## src/rtl/trace_pkg.sv

```systemverilog
// Shared types and width helpers for the commit-trace capture buffer.
package trace_pkg;

    // Widest PC/data and instruction words an entry can hold. Narrower
    // XLEN/ILEN values are zero-extended into these fields and the unused
    // upper bits are optimised away by synthesis.
    localparam int TRACE_XLEN_MAX = 64;
    localparam int TRACE_ILEN_MAX = 32;

    typedef enum logic [1:0] {
        ST_IDLE  = 2'd0,
        ST_ARMED = 2'd1,
        ST_POST  = 2'd2,
        ST_DONE  = 2'd3
    } trace_state_t;

    typedef struct packed {
        logic [TRACE_XLEN_MAX-1:0] pc;
        logic [TRACE_ILEN_MAX-1:0] instr;
        logic [4:0]                rd;
        logic                      we;
        logic [TRACE_XLEN_MAX-1:0] wdata;
    } trace_entry_t;

    // Address width for a DEPTH-entry buffer (at least one bit).
    function automatic int ptr_width(input int depth);
        return (depth > 1) ? $clog2(depth) : 1;
    endfunction

    // Occupancy counter width: must be able to hold the value DEPTH itself.
    function automatic int count_width(input int depth);
        return $clog2(depth) + 1;
    endfunction

endpackage

```

## src/rtl/trace_ram.sv

```systemverilog
// Trace entry storage: one synchronous write port, one asynchronous read port.
// The array is deliberately left without reset.
module trace_ram #(
    parameter int DEPTH = 16,
    parameter int WIDTH = 8,
    parameter int AW    = 4
) (
    input  logic             clk,
    input  logic             we,
    input  logic [AW-1:0]    waddr,
    input  logic [WIDTH-1:0] wdata,
    input  logic [AW-1:0]    raddr,
    output logic [WIDTH-1:0] rdata
);

    logic [WIDTH-1:0] mem [DEPTH];

    // Write one entry per enabled cycle.
    always_ff @(posedge clk) begin
        if (we) begin
            mem[waddr] <= wdata;
        end
    end

    // Readout must be zero-latency, so the read side is combinational.
    assign rdata = mem[raddr];

endmodule

```

## src/rtl/commit_trace_buffer.sv

```systemverilog
// Commit-trace capture buffer: records retired instructions into a circular
// buffer, freezes a configurable number of entries after a trigger, then
// drains the frozen window oldest-first over a valid/ready port.
// XLEN must not exceed 64 and ILEN must not exceed 32.
module commit_trace_buffer
    import trace_pkg::*;
#(
    parameter int XLEN      = 64,
    parameter int ILEN      = 32,
    parameter int DEPTH     = 16,
    parameter int POST_TRIG = 8
) (
    input  logic                 clk,
    input  logic                 reset,
    input  logic                 cap_valid,
    input  logic [XLEN-1:0]      cap_pc,
    input  logic [ILEN-1:0]      cap_instr,
    input  logic [4:0]           cap_rd,
    input  logic                 cap_we,
    input  logic [XLEN-1:0]      cap_wdata,
    input  logic                 arm,
    input  logic                 trig_en,
    input  logic [XLEN-1:0]      trig_pc,
    input  logic                 trig_force,
    output logic                 rd_valid,
    input  logic                 rd_ready,
    output logic [XLEN-1:0]      rd_pc,
    output logic [ILEN-1:0]      rd_instr,
    output logic [4:0]           rd_rd,
    output logic                 rd_we,
    output logic [XLEN-1:0]      rd_wdata,
    output logic                 rd_last,
    output logic [1:0]           state,
    output logic [$clog2(DEPTH):0] count,
    output logic [31:0]          commit_count
);

    localparam int PW = ptr_width(DEPTH);
    localparam int CW = count_width(DEPTH);
    localparam int EW = $bits(trace_entry_t);

    trace_state_t  state_q, state_d;
    logic [PW-1:0] wr_ptr_q, wr_ptr_d;
    logic [CW-1:0] count_q, count_d;
    logic [CW-1:0] post_q, post_d;
    logic [31:0]   commit_q, commit_d;

    logic          ram_we;
    logic          trig_hit;
    logic [CW-1:0] count_inc;
    logic [PW-1:0] rd_idx;
    trace_entry_t  wr_entry;
    trace_entry_t  rd_entry;
    logic [EW-1:0] rd_raw;

    // Registered state; reset returns everything except the array to zero.
    always_ff @(posedge clk or negedge reset) begin
        if (!reset) begin
            state_q  <= ST_IDLE;
            wr_ptr_q <= '0;
            count_q  <= '0;
            post_q   <= '0;
            commit_q <= '0;
        end else begin
            state_q  <= state_d;
            wr_ptr_q <= wr_ptr_d;
            count_q  <= count_d;
            post_q   <= post_d;
            commit_q <= commit_d;
        end
    end

    assign trig_hit  = cap_valid && (trig_force || (trig_en && (cap_pc == trig_pc)));
    // Occupancy saturates at DEPTH; beyond that the oldest entry is overwritten.
    assign count_inc = (count_q == CW'(DEPTH)) ? count_q : count_q + CW'(1);

    // Next-state logic: capture while ARMED/POST, drain or re-arm while DONE.
    always_comb begin
        state_d  = state_q;
        wr_ptr_d = wr_ptr_q;
        count_d  = count_q;
        post_d   = post_q;
        commit_d = commit_q;
        ram_we   = 1'b0;

        if (cap_valid) begin
            commit_d = commit_q + 32'd1;
        end

        case (state_q)
            ST_IDLE, ST_DONE: begin
                // arm wins over any same-cycle capture or readout handshake.
                if (arm) begin
                    state_d  = ST_ARMED;
                    wr_ptr_d = '0;
                    count_d  = '0;
                    post_d   = '0;
                end else if ((state_q == ST_DONE) && rd_valid && rd_ready) begin
                    count_d = count_q - CW'(1);
                end
            end
            ST_ARMED: begin
                if (cap_valid) begin
                    ram_we   = 1'b1;
                    wr_ptr_d = wr_ptr_q + PW'(1);
                    count_d  = count_inc;
                    if (trig_hit) begin
                        if (POST_TRIG == 0) begin
                            state_d = ST_DONE;
                        end else begin
                            post_d  = CW'(POST_TRIG);
                            state_d = ST_POST;
                        end
                    end
                end
            end
            ST_POST: begin
                // Triggers are ignored here; only the post counter matters.
                if (cap_valid) begin
                    ram_we   = 1'b1;
                    wr_ptr_d = wr_ptr_q + PW'(1);
                    count_d  = count_inc;
                    post_d   = post_q - CW'(1);
                    if (post_q == CW'(1)) begin
                        state_d = ST_DONE;
                    end
                end
            end
            default: begin
                state_d = ST_IDLE;
            end
        endcase
    end

    // Build the stored entry; writes to x0 are recorded as no write-back.
    always_comb begin
        wr_entry       = '0;
        wr_entry.pc    = TRACE_XLEN_MAX'(cap_pc);
        wr_entry.instr = TRACE_ILEN_MAX'(cap_instr);
        wr_entry.rd    = cap_rd;
        wr_entry.we    = cap_we && (cap_rd != 5'd0);
        wr_entry.wdata = TRACE_XLEN_MAX'(cap_wdata);
    end

    // Oldest entry sits count positions behind the write pointer (mod DEPTH).
    assign rd_idx = wr_ptr_q - count_q[PW-1:0];

    trace_ram #(
        .DEPTH (DEPTH),
        .WIDTH (EW),
        .AW    (PW)
    ) u_ram (
        .clk   (clk),
        .we    (ram_we),
        .waddr (wr_ptr_q),
        .wdata (wr_entry),
        .raddr (rd_idx),
        .rdata (rd_raw)
    );

    assign rd_entry = trace_entry_t'(rd_raw);

    assign rd_valid     = (state_q == ST_DONE) && (count_q != '0);
    assign rd_last      = rd_valid && (count_q == CW'(1));
    assign rd_pc        = rd_valid ? rd_entry.pc[XLEN-1:0]    : '0;
    assign rd_instr     = rd_valid ? rd_entry.instr[ILEN-1:0] : '0;
    assign rd_rd        = rd_valid ? rd_entry.rd              : '0;
    assign rd_we        = rd_valid && rd_entry.we;
    assign rd_wdata     = rd_valid ? rd_entry.wdata[XLEN-1:0] : '0;
    assign state        = state_q;
    assign count        = count_q;
    assign commit_count = commit_q;

endmodule

```

## config.mk

```make
export PLATFORM = ihp-sg13g2
export DESIGN_NAME = commit_trace_buffer
export DESIGN_NICKNAME = d
export VERILOG_FILES = /design/src/rtl/trace_pkg.sv /design/src/rtl/trace_ram.sv /design/src/rtl/commit_trace_buffer.sv
export SDC_FILE = /design/constraint.sdc
export NUM_CORES = 2
export LEC_CHECK = 0
export BUFFER_PORTS_ARGS = -buffer_cell sg13g2_buf_2
export CORE_MARGIN = 20
export CORE_UTILIZATION = 44
export CTS_BUF_LIST = sg13g2_buf_16
export CTS_CLUSTER_SIZE = 4
export DETAILED_ROUTE_END_ITERATION = 8
export GPL_TIMING_DRIVEN = 0
export HOLD_SLACK_MARGIN = 0.15
export PLACE_DENSITY_LB_ADDON = 0.2
export SYNTH_ARGS = -nofsm -noshare
export SYNTH_HDL_FRONTEND = slang
export SYNTH_HIERARCHICAL = 1
export SYNTH_SLANG_ARGS = --single-unit
```

## constraint.sdc

```tcl
create_clock -name clk -period 2.35 [get_ports clk]
set_input_delay 0.235 -clock clk [delete_from_list [all_inputs] [get_ports clk]]
set_output_delay 0.235 -clock clk [all_outputs]
set_load 0.01 [all_outputs]
```

======== Word-level counts from Yosys, hierarchy flattened ========
Memory sizes are Yosys's and may differ from the RTL's.
Index checks and enable logic that the tools add are counted.
operators by class
  equality and inequality tests ........... 15
  muxes and demuxes ....................... 27
  reduce and logical (&&, ||, !) cells .... 18
  add/sub/neg operators ................... 6
operator list
  kind                                                                 number
  64-bit two-way mux                                                   2
  64-bit == test                                                       1
  5-bit two-way mux                                                    9
  32-bit by 1-bit adder with 32-bit output (second input constant)     1
  32-bit two-way mux                                                   1
  5-bit case mux with 3 select lines                                   1
  2-bit inequality test (second input constant)                        6
  5-bit by 1-bit == test with 1-bit output (second input constant)     2
  2-bit two-way mux                                                    5
  5-bit case mux with 2 select lines                                   1
  5-bit nonzero test                                                   2
  5-bit by 1-bit subtractor with 5-bit output (second input constant)  2
  1-bit logical AND                                                    8
  4-bit two-way mux                                                    2
  4-bit case mux with 2 select lines                                   1
  2-bit case mux with 3 select lines                                   1
  5-bit by 1-bit adder with 5-bit output (second input constant)       1
  5-bit == test (second input constant)                                1
  5-bit AND reduction                                                  1
  4-bit by 1-bit adder with 4-bit output (second input constant)       1
  2-bit == test (second input constant)                                2
  1-bit two-way mux                                                    4
  4-bit AND reduction                                                  1
  2-bit OR reduction                                                   2
  other kinds (8)                                                      8
word-level totals
  input bits .............................. 237
  memory bits (writable) .................. 2656
  word-level logic and storage cells ...... 72
  output and inout port bits .............. 207
  memories ................................ 1
  register bits ........................... 48
memory list
  name       words  bits a word  read ports  clocked after memory_dff  write ports  line             text
  u_ram.mem  16     166          1           0                         1            trace_ram.sv:16  logic [WIDTH-1:0] mem [DEPTH];

======== Logic depth before layout (Yosys ltp) ========
  depth in word-level cells ............... 7
  mapped depth ............................ 15
  mapped depth without buffers ............ 12

======== Cells and area by module ========
The synthesis kept the hierarchy.
by module, submodules not included
  module               area an instance (um2)  cells each  times used  seq. area each (um2)
  trace_ram            225625.7                7274        1           130114.3
  commit_trace_buffer  7810.7                  595         1           2351.5

======== Worst setup path after synthesis ========
No wires, ideal clock.
  kind .................................... reg-to-output
  start ................................... register count_q[2] (netlist: count[2])
  end ..................................... output port rd_wdata[10]
  path buffers ............................ 6
  path slack .............................. 443 ps
  arrival ................................. 1672 ps
  data required time ...................... 2115 ps
  stages on the path, launching flop included .. 12
  cell sequence ........................... dfrbpq_1 > buf_1 > buf_1 > xnor2_1 > xnor2_1 > buf_8 > buf_8 > buf_8 > buf_4 > mux4_1 > mux4_1 > and2_1
RTL lines
  element                 line                       text
  start, declared         commit_trace_buffer.sv:44  logic [CW-1:0] count_q, count_d;
  start signal, assigned  commit_trace_buffer.sv:67  count_q <= count_d;
  end, declared           commit_trace_buffer.sv:31  output logic [XLEN-1:0] rd_wdata,

==> impl_metrics.ini <==
[routing]
postRouteWirelength_um = 612300
vias = 80150
drt_first_pass_iters = 5
avgRoutedWirePerCell_um = 47.46
route.metal3.wl_um = 274800
metal4_length_um = 18690
ant_nets = 0
drtIter0Drc = 4508
avgViaCountPerCell = 6.213
post-route-drc-count = 0
wl_metal2_um = 316800

[status]
outcome = complete, but fails checks
violations = max-fanout violations, negative setup slack

[synth]
synth_area_sq_um = 233400
yosysWarnings = 4
avgSynthCellArea_sq_um = 29.67
ys_types = 37
synth_cells = 7869
ys_ff_latch = 2704
seq_area_frac_synth_pct = 56.75

[sta]
whs_ps = 288.4
max_freq_ghz = 0.3355
maxSlewViolCount = 0
worst_slew_pin_slew_ps = 732.4
period_minus_slack_ps = 2980
period_share_pct = 126.8
finalSetupViolations = 168
slew_headroom_pct = 70.79
grt_setup_unrepaired = true
worst_slack_ps = -630.4
fin_worst_skew_ps = 22.92
report.final.hold_viol_count = 0
fanout_violations = 4

[clock_tree]
root_buffer = buf_16
clock_path_buffers = 5
clk_pin_slew_ps = 20
cts_tree = built
insertion_delay_ps = 560
htreeDepth = 7
cts_buffers = 873
clock-sinks = 2704

[setup_path]
r2r_slack_ps = 50
critPathMaxStageDelay_ps = 220
crit_chain = nor2_2 -> buf_1 -> buf_1 -> xnor2_1 -> buf_8 -> buf_4 -> buf_8 -> inv_4 -> nor2_2 -> buf_8 -> buf_8 -> buf_8 -> a221oi_1 -> buf_2 -> o21ai_1 -> a21oi_2 -> and2_1 -> buf_2
end_kind = primary output
cp_data_arrival_time_ps = 2750
r2r_cells = 13
worstReg2RegEnd = u_ram/mem[7][129]$_DFFE_PP_
slowest_stage = dfrbpq_2
crit_buf_inv = 11
path_max_fanout = 8
cp_common_cell = buf_8
start_kind = register
path_depth = 18
crit_required_ps = 2120
crit_family = buffers and inverters
r2r-start = state[1]$_DFFE_PN0P_
crit_start = wr_ptr_q[0]$_DFFE_PN0P_
crit_end = rd_pc[31]
worstSetupPathType = register to primary output

[placed_design]
dpl.cell_count = 11530
dpl_cell_area_sq_um = 260700
hpwlAfterDp_um = 459900
io_buffer_count = 345
gp_congestion = 0.4784

[floorplan]
die_h_um = 768.4
start_util_pct = 44.40
fp-row-count = 191
well_tap_count = 0
die_area_sq_um = 590400
die_w_um = 768.4
top_level_ports = 444
core_area_sq_um = 525700

[global_route]
overflow = 0
first_global_vias = 86550
grt_pass1_wl_um = 834000
antenna_found_initial = 30
track_usage_pct = 13.01
grt_max_degree = 17

[worst_hold_path]
worst_hold_path_type = register to register

[final_layout]
drive_above_1_share_pct = 18.53
final_common_cell = dfrbpq_1
fin_util_pct = 60.74
design_area_sq_um = 319300
syn_to_final_growth_pct = 36.80
nets = 13100
seq_area_sq_um = 132500
multiInputGateArea_sq_um = 86110
layout_common_cells = dfrbpq_1, mux2_1, tiehi
fin_cells = 12900
nFillCells = 23310

[power_and_ir_drop]
power.density_nw_per_um2 = 895.9
p_total_uw = 286100
leakage_uw = 16.29
peakVddDrop_mv = 27.21

[job]
maxCapViolCount = 0
## power breakdown
| part | switching (uW) | total [uW] | internal (uW) |
|---|---|---|---|
| Combinational | 47400 | 128000 | 80300 |
| Clock | 20000 | 76100 | 56000 |
| Sequential | 4030 | 82400 | 78400 |
## synthesized netlist by cell type
cell      instances  area (sq um)
a21o_1            3         38.10
a21oi_1          56         508.0
a221oi_1         19         275.8
a22oi_1          18         195.3
and2_1          174          1579
and3_1            5         63.50
and4_1            5         72.58
buf_1           374          2714
buf_16           83          3765
buf_2            43         390.1
buf_4           147          2134
buf_8           255          6015
dfrbpq_1       2704        132500
inv_1            20         108.9
inv_4             1         10.89
mux2_1         2689         48790
mux4_1          767         29220
nand2_1          52         377.4
nand2_2           3         32.66
nand2b_1         81         734.8
nand3_1          35         317.5
nand3b_1          2         25.40
nand4_1          28         304.8
nor2_1           40         290.3
nor2_2            9         97.98
nor2b_1          29         263.1
nor2b_2           2         25.40
nor3_1           18         163.3
nor3_2            4         65.32
nor4_1           12         130.6
nor4_2            1         21.77
o21ai_1          88         798.3
or2_1             4         36.29
or3_1             7         88.91
tiehi             1         7.258
xnor2_1          67         972.5
xor2_1           23         333.8
## registers in the layout (all words and copies together), names as in the netlist
register and cells:
wr_ptr_q 4, state 2, commit_count 32, u_ram/mem 2656, post_q 5, count 5
## worst register-to-register path, stage by stage (launching register included)
cell and delay [ps]:
dfrbpq_2 240, buf_4 150, xor2_1 140, nand2_2 100
inv_4 80, nand3_1 80, buf_4 100, nor2_1 100
buf_8 170, buf_16 120, buf_4 210, buf_16 130
buf_1 320, mux2_1 250
## timing repair
action | CTS | global route
endpoints found under the hold margin | 2166 | 0
pin swaps | 39 | 48
setup endpoints to repair | 2527 | 711
gates resized for setup | 1122 | 257
hold buffers | 201 | 0
setup buffers | 168 | 120
cloned | 0 | 0
## final cells by class
type	count	area share, %
plain buffers	882	5.358
clock buffers	909	12.91
flip-flops and latches	2704	41.49
diodes	4	0.006818
multi-input cells	4241	26.96
tie cells	2656	6.036
inverters	21	0.04091
repair buffers	1484	7.197
## through the flow
stage          setup slack, ps  TNS [ps]
2_1_floorplan            443.1         0
3_3_place_gp             -1330   -136360
3_5_place_dp             -2590  -1419910
4_1_cts                 -877.0   -121450
5_1_grt                 -950.7   -134630
6_report                -630.4    -77140
## how the worst min path moves through the flow
stage / startpoint / endpoint / slack [ps] / cells past startpoint
finish: commit_count[20]$_DFFE_PN0P_ / commit_count[20]$_DFFE_PN0P_ / 290 / 1
global route: cap_instr[13] / u_ram/mem[10][83]$_DFFE_PP_ / 170 / 3
CTS: cap_instr[21] / u_ram/mem[10][91]$_DFFE_PP_ / 150 / 3
detailed placement: commit_count[4]$_DFFE_PN0P_ / commit_count[4]$_DFFE_PN0P_ / 280 / 1
global placement: commit_count[31]$_DFFE_PN0P_ / commit_count[31]$_DFFE_PN0P_ / 270 / 1
floorplan: post_q[4]$_DFFE_PN0P_ / post_q[4]$_DFFE_PN0P_ / 280 / 2
## routing by layer
layer | track usage, % | part of all wire, %
Metal2 | 30.51 | 52
Metal3 | 21.48 | 45
Metal4 | 0.6876 | 3.1
Metal5 | 0.1592 | 0.32
## logic make-up (layout without fill, tap and decap cells)
logic type	Yosys count	in the layout	share of synthesized area (%)
mux	3456	3456	33.42
compound gates	184	184	0.7777
xor+xnor	90	90	0.5596
other cells	1	2660	0.003109
simple gates	511	511	2.009
flops	2704	2704	56.75
buf+inv	923	3296	6.485
Note: power is estimated with default switching activity, not from simulation.
